### config.mk
export PLATFORM = asap7
export DESIGN_NAME = uart_cmd_rx
export DESIGN_NICKNAME = d
export VERILOG_FILES = /design/src/rtl/uart_cmd_pkg.sv /design/src/rtl/uart_cmd_rx.sv
export SDC_FILE = /design/constraint.sdc
export NUM_CORES = 1
export LEC_CHECK = 0
export CAP_MARGIN = 20
export CORE_MARGIN = 1
export CORE_UTILIZATION = 50
export CORNER = BC
export CTS_CLUSTER_DIAMETER = 15
export DETAILED_ROUTE_END_ITERATION = 8
export DONT_BUFFER_PORTS = 1
export PLACE_DENSITY = 0.7
export SLEW_MARGIN = 20
export SYNTH_ARGS = -nofsm -noshare
export SYNTH_HDL_FRONTEND = slang
export SYNTH_SLANG_ARGS = --single-unit
### constraint.sdc
# times in ps, capacitances in fF
create_clock -name i_clk -period 230 [get_ports i_clk]
set_input_delay 46 -clock i_clk [delete_from_list [all_inputs] [get_ports i_clk]]
set_output_delay 46 -clock i_clk [all_outputs]
set_load 3 [all_outputs]
### src/rtl/uart_cmd_pkg.sv
// rtl/uart_cmd_pkg.sv - shared types and byte codes for the UART debug command receiver
package uart_cmd_pkg;

    typedef enum logic [2:0] {
        ST_IDLE     = 3'd0,
        ST_GET_ADDR = 3'd1,
        ST_GET_DATA = 3'd2,
        ST_WR_EXEC  = 3'd3,
        ST_RD_REQ   = 3'd4,
        ST_RD_WAIT  = 3'd5,
        ST_SEND     = 3'd6
    } state_e;

    localparam logic [7:0] CMD_W    = 8'h57;
    localparam logic [7:0] CMD_R    = 8'h52;
    localparam logic [7:0] CMD_P    = 8'h50;

    localparam logic [7:0] RSP_OK   = 8'h4B;
    localparam logic [7:0] RSP_PING = 8'h41;
    localparam logic [7:0] RSP_BAD  = 8'h3F;
    localparam logic [7:0] RSP_TMO  = 8'h45;

    function automatic int max_int(input int a, input int b);
        return (a > b) ? a : b;
    endfunction

endpackage

### src/rtl/uart_cmd_rx.sv
// rtl/uart_cmd_rx.sv - framed debug command decoder between UART byte FIFOs and an 8-bit register bus
//
// Ports:
//   i_clk, i_rst                 clock, synchronous active-low reset
//   i_rdata, i_rready, o_rreq    show-ahead RX byte FIFO; pop when o_rreq & i_rready
//   o_wdata, o_wvalid, i_wready  TX response byte handshake
//   o_reg_addr, o_reg_wdata      register bus address / write data
//   o_reg_we, o_reg_re           one-cycle write / read strobes
//   i_reg_rdata, i_reg_rvalid    register read return
//   o_busy                       high whenever not idle
//   o_err_cnt                    saturating count of aborted or invalid frames
module uart_cmd_rx
    import uart_cmd_pkg::*;
#(
    parameter int BYTE_TIMEOUT = 1_000_000,
    parameter int RD_TIMEOUT   = 255
) (
    input  logic       i_clk,
    input  logic       i_rst,
    input  logic [7:0] i_rdata,
    input  logic       i_rready,
    output logic       o_rreq,
    output logic [7:0] o_wdata,
    input  logic       i_wready,
    output logic       o_wvalid,
    output logic [7:0] o_reg_addr,
    output logic [7:0] o_reg_wdata,
    output logic       o_reg_we,
    output logic       o_reg_re,
    input  logic [7:0] i_reg_rdata,
    input  logic       i_reg_rvalid,
    output logic       o_busy,
    output logic [7:0] o_err_cnt
);

    localparam int TMO_MAX = max_int(BYTE_TIMEOUT, RD_TIMEOUT);
    localparam int TMO_W   = $clog2(TMO_MAX + 1);
    localparam logic [TMO_W-1:0] BYTE_LIM = TMO_W'(BYTE_TIMEOUT);
    localparam logic [TMO_W-1:0] RD_LIM   = TMO_W'(RD_TIMEOUT);

    state_e           state_q, state_d;
    logic [TMO_W-1:0] cnt_q, cnt_d;
    logic             is_wr_q, is_wr_d;
    logic [7:0]       addr_q, addr_d;
    logic [7:0]       wdata_q, wdata_d;
    logic [7:0]       rsp_q, rsp_d;
    logic [7:0]       err_q, err_d;
    logic             err_inc;
    logic             pop;

    // Popping is gated by reset so no byte is lost while the block is held in reset.
    assign pop = i_rst && i_rready &&
                 (state_q == ST_IDLE || state_q == ST_GET_ADDR || state_q == ST_GET_DATA);

    always_comb begin
        state_d = state_q;
        is_wr_d = is_wr_q;
        addr_d  = addr_q;
        wdata_d = wdata_q;
        rsp_d   = rsp_q;
        err_inc = 1'b0;

        case (state_q)
            ST_IDLE: begin
                if (pop) begin
                    case (i_rdata)
                        CMD_W: begin
                            is_wr_d = 1'b1;
                            state_d = ST_GET_ADDR;
                        end
                        CMD_R: begin
                            is_wr_d = 1'b0;
                            state_d = ST_GET_ADDR;
                        end
                        CMD_P: begin
                            rsp_d   = RSP_PING;
                            state_d = ST_SEND;
                        end
                        default: begin
                            rsp_d   = RSP_BAD;
                            err_inc = 1'b1;
                            state_d = ST_SEND;
                        end
                    endcase
                end
            end
            ST_GET_ADDR: begin
                if (pop) begin
                    addr_d  = i_rdata;
                    state_d = is_wr_q ? ST_GET_DATA : ST_RD_REQ;
                end else if (cnt_q == BYTE_LIM) begin
                    err_inc = 1'b1;
                    state_d = ST_IDLE;
                end
            end
            ST_GET_DATA: begin
                if (pop) begin
                    wdata_d = i_rdata;
                    state_d = ST_WR_EXEC;
                end else if (cnt_q == BYTE_LIM) begin
                    err_inc = 1'b1;
                    state_d = ST_IDLE;
                end
            end
            ST_WR_EXEC: begin
                rsp_d   = RSP_OK;
                state_d = ST_SEND;
            end
            ST_RD_REQ: begin
                state_d = ST_RD_WAIT;
            end
            ST_RD_WAIT: begin
                // Late data arriving exactly at expiry is still delivered.
                if (i_reg_rvalid) begin
                    rsp_d   = i_reg_rdata;
                    state_d = ST_SEND;
                end else if (cnt_q == RD_LIM) begin
                    rsp_d   = RSP_TMO;
                    err_inc = 1'b1;
                    state_d = ST_SEND;
                end
            end
            ST_SEND: begin
                if (i_wready) begin
                    state_d = ST_IDLE;
                end
            end
            default: begin
                state_d = ST_IDLE;
            end
        endcase

        // The counter only runs in states that can time out; it restarts on any pop or move.
        if (pop || state_d != state_q) begin
            cnt_d = '0;
        end else if (state_q == ST_GET_ADDR || state_q == ST_GET_DATA || state_q == ST_RD_WAIT) begin
            cnt_d = cnt_q + 1'b1;
        end else begin
            cnt_d = '0;
        end

        err_d = (err_inc && err_q != 8'hFF) ? err_q + 8'd1 : err_q;
    end

    always_ff @(posedge i_clk) begin
        if (!i_rst) begin
            state_q <= ST_IDLE;
            cnt_q   <= '0;
            is_wr_q <= 1'b0;
            addr_q  <= 8'h00;
            wdata_q <= 8'h00;
            rsp_q   <= 8'h00;
            err_q   <= 8'h00;
        end else begin
            state_q <= state_d;
            cnt_q   <= cnt_d;
            is_wr_q <= is_wr_d;
            addr_q  <= addr_d;
            wdata_q <= wdata_d;
            rsp_q   <= rsp_d;
            err_q   <= err_d;
        end
    end

    assign o_rreq      = pop;
    assign o_wdata     = rsp_q;
    assign o_wvalid    = (state_q == ST_SEND);
    assign o_reg_addr  = addr_q;
    assign o_reg_wdata = wdata_q;
    assign o_reg_we    = (state_q == ST_WR_EXEC);
    assign o_reg_re    = (state_q == ST_RD_REQ);
    assign o_busy      = (state_q != ST_IDLE);
    assign o_err_cnt   = err_q;

endmodule
==> results.md, run 1 <==
- Relative slew slack: 82.9%
- Mapped cell area: 42.4 um^2
- Period minus WS final: 225 ps
- Crit path launch type: register
- Pre-Repair DR Iteration Count: 2
- Worst path cell trace: OR4x2 > OR2x2 > OR3x1 > AO32x1 > OA211x2 > AND2x2
- Vias in the first global route: 2756
- Clk sinks: 56
- Yosys top cell by area: DFFHQNx1
- Gr ovfl total: 0
- Leak pwr: 32.1 nW
- WL M3: 354 um
- Reg clk slew, reported paths: 37 ps
- Num rows: 33
- DRT M2 WL: 307 um
- Via count: 3103
- YS warnings: 1
- Hold Fails Final Rpt: 0
- CP max stage delay: 50 ps
- Largest cells by area after synthesis: DFFHQNx1 39%, AND3x1 8.7%, INVx1 6.0%
- Crit. End Element: register
- Final setup TNS: 0 ps
- Worst skew pair latency: 43 ps
- Cell variety after synth: 36
- M4 routed wirelength: 96 um
- Core area: 81.8 um^2
- Largest net degree at the start of global routing: 39
- Max stage delay cell, worst path: DFFHQNx2
- Layout cell share with drive strength beyond 1: 31.0%
- Placer Congestion: 0.582
- Yosys top cell area share: 38.5%
- Most frequent cell after synthesis: INVx1
- First-pass GRT wire length: 1250 um
- Sequential fraction of the synthesis area: 38.5%
- Post-DRT Antenna Nets: 0
- Die Height: 11.2 um
- Final Slew Violations: 0
- H-tree level count: 2
- Hold Buf Count CTS: 6
- Worst slew pin tran: 54.6 ps
- Vias per cell: 6.94
- Ant diodes: 0
- Root Driver: BUFx2
- P&R area growth vs syn: 11.2%
- Synth Net Count: 364
- Synthesized area per cell: 0.124 um^2
- Post-CTS Setup Repair Bufs: 0
- Final Setup Violations: 0
- CTS buffer count: 5
- Worst Path Required: 273 ps
- IO Pins: 58
- CP Class: register to register
- Clk buf depth: 2
- Post-CTS sizing: 0
- PwrDens: 15500 nW/um^2
- CTS tree: done
- Status: completed
- Die W: 11.2 um
- I/O Buffers: 0
- Asr flop ratio synth: 0%
- Die area: 126 um^2
- Total chip power: 0.000731 W
- Post-DP HPWL: 598 um
- Routed wire length: 792 um
- Final period util: 97.8%
- GRT Util Overall: 7.52%
- Max VDD drop: 4280 uV
- Final Skew: 4.16 ps
- Fin nets: 401
- Main synth FF type: DFFHQNx1
- Critical Path Fanout Max: 20
- Arr. time, crit path: 268 ps
- DR iter-0 viols: 61
- Min-Delay Path Class: input pin to register
- DRC: 0
- Max Clock Freq: 4.45 GHz
- Initial Utilization: 51.9%
- Synth top cells by count: 58 x INVx1, 56 x DFFHQNx1, 42 x AND3x1, 25 x AO21x1
- Post-Synthesis Cells: 343
- Routed len/inst: 1.77 um
- Max cap viols: 0
- Seq cells post-synth: 56
-- cell type report --
class                           count  area [um^2]
Sequential cell                    56         16.3
Timing Repair Buffer               44         3.66
Tap cell                           66         1.92
Multi-Input combinational cell    215         22.0
Clock inverter                      1       0.0729
Clock buffer                        7        0.598
Inverter                           58         2.54
Fill cell                         451         34.6
-- critical path, delay by kind of cell (launching register included) --
kind | cells | cell delay, ps
and+or+nand+nor | 4 | 106
AOI/OAI and AO/OA | 2 | 66
DFF | 1 | 50
-- stage by stage --
step           setup slack, ps  area, um^2  util (%)  hold slack [ps]  cells
5_1_grt                 -0.219        47.2      57.7           -0.105    447
3_3_place_gp              8.48        45.6      55.7             36.0    426
4_1_cts                   5.70        46.7      57.1         0.000167    440
3_5_place_dp              7.00        45.6      55.7             37.3    426
6_report                  5.15        47.2      57.7             1.38    447
2_1_floorplan          0.00651        42.4         -             35.3    343
-- kinds of logic after synthesis --
kind of cell / synth area share (%)
AOI/OAI and AO/OA: 16.9
xor gates and xnor gates: 3.40
and+or+nand+nor: 31.6
buffers and inverters: 9.52
DFF: 38.5
-- cells in the final DEF (no fill, tap or decap), drive strengths merged --
cell / instances
XOR2: 7
AOI21: 2
AND4: 7
XNOR2: 2
OR2: 7
BUF: 51
NAND2: 19
NOR3: 2
AND5: 2
OA21: 7
AO221: 3
OR3: 18
AOI211: 1
OR5: 7
AO21: 25
AOI221: 2
AO31: 1
AND3: 44
OA211: 12
AND2: 19
AO32: 2
NOR2: 4
DFFHQN: 56
OAI21: 10
OR4: 11
INV: 59
NAND3: 1
-- routing by layer --
layer | global-route usage [%] | vias up | part of all wire [%]
M1 | - | 1251 | -
M2 | 17.2 | 1625 | 39
M3 | 14.4 | 194 | 45
M4 | 3.32 | 33 | 12
M5 | 1.91 | 0 | 4.3
M6 | 0 | 0 | 0
M7 | 0 | - | 0
-- final timing paths --
kind                     start           end  slack [ps]  cells after the start
setup / recovery      cnt_q[1]      cnt_q[8]           5                      6
hold / removal           i_rst  o_err_cnt[2]           1                      1
setup reg to reg      cnt_q[1]      cnt_q[8]           5                      6
hold reg to reg   o_err_cnt[7]  o_err_cnt[7]          39                      1
-- power breakdown --
group | internal (W) | switching, W | total [W]
sequential | 0.000394 | 0.0000109 | 0.000405
combinational | 0.0000670 | 0.0000883 | 0.000155
clock | 0.0000534 | 0.000118 | 0.000171
total | 0.000514 | 0.000217 | 0.000731
-- sequential cells by signal, indices dropped and copies added (netlist names) --
| name | flops |
|---|---|
| cnt_q | 20 |
| is_wr_q | 1 |
| o_err_cnt | 8 |
| o_reg_addr | 8 |
| o_reg_wdata | 8 |
| o_wdata | 8 |
| state_q | 3 |
Power figures use the tool's default switching activity.
==> run 2, diff against run 1 <==
Settings changed: ABC_CLOCK_PERIOD_IN_PS from default to 230, GPL_TIMING_DRIVEN from default to 0.
==> run 2 against run 1 <==
  * Final cell count fell by 1.3%
  * Via count rose by 1.5%
  * Non-clock buffer count shrank 6
  * Setup slack got worse by 1.6 ps
  * Critical path type unchanged
==> results.md, run 2 (same netlist as run 1, synthesis figures left out) <==
- Fin nets: 395 (-1.5%)
- GRT Util Overall: 7.82% (+0.30 points)
- Total chip power: 0.000748 W (+2.3%)
- DRT M2 WL: 309 um (+0.65%)
- Via count: 3148 (+1.5%)
- Worst slew pin tran: 51.4 ps (-3.24 ps)
- Max cap viols: 0 (unchanged)
- Min-Delay Startpoint: i_reg_rdata[0]
- Start of the worst register-to-register path: cnt_q[16]
- Relative slew slack: 83.9% (+1.0 points)
- PwrDens: 15800 nW/um^2 (+1.9%)
- Clk sinks: 56 (unchanged)
- Routed wire length: 826 um (+4.3%)
- M4 routed wirelength: 98 um (+2.1%)
- Vias in the first global route: 2825 (+2.5%)
- Post-DRT Antenna Nets: 0 (unchanged)
- DR iter-0 viols: 95 (+56%)
- Largest net degree at the start of global routing: 20 (-49%)
- Leak pwr: 32.4 nW (+0.92%)
- Placed cells: 409 (-4.0%)
- Final Skew: 7.01 ps (+2.85 ps)
- Worst Path Required: 278 ps (+4 ps)
- CP Class: register to register
- H-tree level count: 2 (unchanged)
- Final Slew Violations: 0 (unchanged)
- Worst skew pair latency: 47 ps (+4 ps)
- Commonest cells after routing, fill and taps aside: 58 x INVx1, 50 x DFFHQNx1, 42 x AND3x1
- DP Area: 44.4 um^2 (-2.7%)
- Root Driver: BUFx2
- Post-DP HPWL: 586 um (-2.1%)
- Largest register by flop count: cnt_q
- Core area: 81.8 um^2 (unchanged)
- R2R Setup Slk: 4 ps (-2 ps)
- RSZ-0062 raised after global routing: yes
- Placer Congestion: 0.572 (-1.7%)
- Filler cells: 435 (-3.5%)
- Die W: 11.2 um (unchanged)
- Die Height: 11.2 um (unchanged)
- Initial Utilization: 51.9% (unchanged)
- CTS tree: done
- Routed len/inst: 1.87 um (+5.7%)
- CTS buffer count: 5 (unchanged)
- FF-to-FF End: cnt_q[6]
- First-pass GRT wire length: 1280 um (+2.5%)
- Critical Path Fanout Max: 10 (-50%)
- Final period util: 98.5% (+0.69 points)
- WL M3: 378 um (+6.8%)
- Hold worst-path end: o_wdata[0]
- Reg clk slew, reported paths: 43 ps (+7 ps)
- IO Pins: 58 (unchanged)
- Arr. time, crit path: 274 ps (+6 ps)
- Max VDD drop: 3620 uV (-15%)
- DRC: 0 (unchanged)
- Fin cells: 441 (-1.3%)
- Hold Fails Final Rpt: 0 (unchanged)
- Largest register FFs: 20 (unchanged)
- Final Setup Violations: 0 (unchanged)
- Min-Delay Path Class: input pin to register
- Crit path launch type: register
- I/O Buffers: 0 (unchanged)
- Die area: 126 um^2 (unchanged)
- Fin area: 47.4 um^2 (+0.40%)
- Period minus WS final: 226 ps (+1.59 ps)
- P&R area growth vs syn: 11.7%
- Pre-Repair DR Iteration Count: 4 (+2)
- Hold Path Cell Cnt: 1 (unchanged)
- Num rows: 33 (unchanged)
- Max Clock Freq: 4.42 GHz (-0.70%)
- Ant diodes: 0 (unchanged)
- Gr ovfl total: 0 (unchanged)
- Status: completed
- Layout cell share with drive strength beyond 1: 31.5% (+0.50 points)
- Worst reg2reg path depth: 7 (+1)
- Clk buf depth: 2 (unchanged)
- Crit. End Element: register
- Commonest non-fill, non-tap cell in the layout: INVx1
- Vias per cell: 7.14 (+2.8%)
==> run 2: cell count changes in the layout (fill, tap and decap cells not counted), sizes merged <==
cell / delta
BUF: -8
CKINVDC: +1
INV: +1
==> run 2: area by class of cell <==
type / count / area [um^2] / area share [%]
Clock inverter: 3 / 0.525 / 1.11
Inverter: 58 / 2.54 / 5.36
Multi-Input combinational cell: 215 / 22.1 / 46.6
Tap cell: 66 / 1.92 / 4.06
Clock buffer: 5 / 0.365 / 0.769
Buffer: 13 / 1.47 / 3.11
Timing Repair Buffer: 25 / 2.07 / 4.37
Sequential cell: 56 / 16.4 / 34.7
==> run 2: metal layers <==
metal / track usage [%] / up-vias / part of all wire, %
M7: 0 / - / 0
M6: 0 / 0 / 0
M5: 2.41 / 0 / 4.7
M4: 3.42 / 38 / 12
M3: 15.0 / 220 / 46
M2: 17.4 / 1651 / 37
M1: - / 1239 / -
==> run 2: metrics by stage <==
step,hold WS (ps),setup slack [ps],TNS (ps),util [%]
floorplan,35.3,0.00651,0,-
global placement,36.2,-11.1,-174,54.2
detailed placement,36.6,-11.8,-244,54.2
CTS,4.29,0.717,0,56.6
global route,1.71,-2.93,-7.22,57.9
finish,3.32,3.56,0,57.9
==> run 2: power breakdown <==
group          total, W  internal, W  leakage, nW  switching [W]
Clock          0.000179    0.0000441        0.474       0.000135
Combinational  0.000164    0.0000706         22.4      0.0000936
Sequential     0.000405     0.000395         9.48      0.0000101
Total          0.000748     0.000509         32.4       0.000238
==> run 2: worst max-delay path, stage by stage (launching register included) <==
cell and delay, ps:
DFFHQNx1 49, OR3x2 30, OR3x1 24, OR5x1 38, AO221x1 23, OA211x2 29, BUFx6f 16, AND2x2 16
==> run 2: worst max-delay path by stage <==
stage	start	to	slack, ps	cells after the start
6_report	cnt_q[16]	cnt_q[6]	4	7
4_1_cts	cnt_q[17]	cnt_q[6]	0.7	7
3_5_place_dp	cnt_q[0]	o_wdata[6]	-12	8
3_3_place_gp	cnt_q[0]	o_wdata[3]	-11	8
5_1_grt	cnt_q[16]	cnt_q[6]	-3	7
2_1_floorplan	cnt_q[0]	cnt_q[11]	0.007	7
==> run 2: repair_timing <==
action                                 4_1_cts  5_1_grt
endpoints found under the hold margin       16        0
setup buffers                                5       12
pin swaps                                    1        3
resized for setup                            2        5
hold buffers                                 8        0
gates cloned                                 0        0
setup endpoints to repair                   32       25
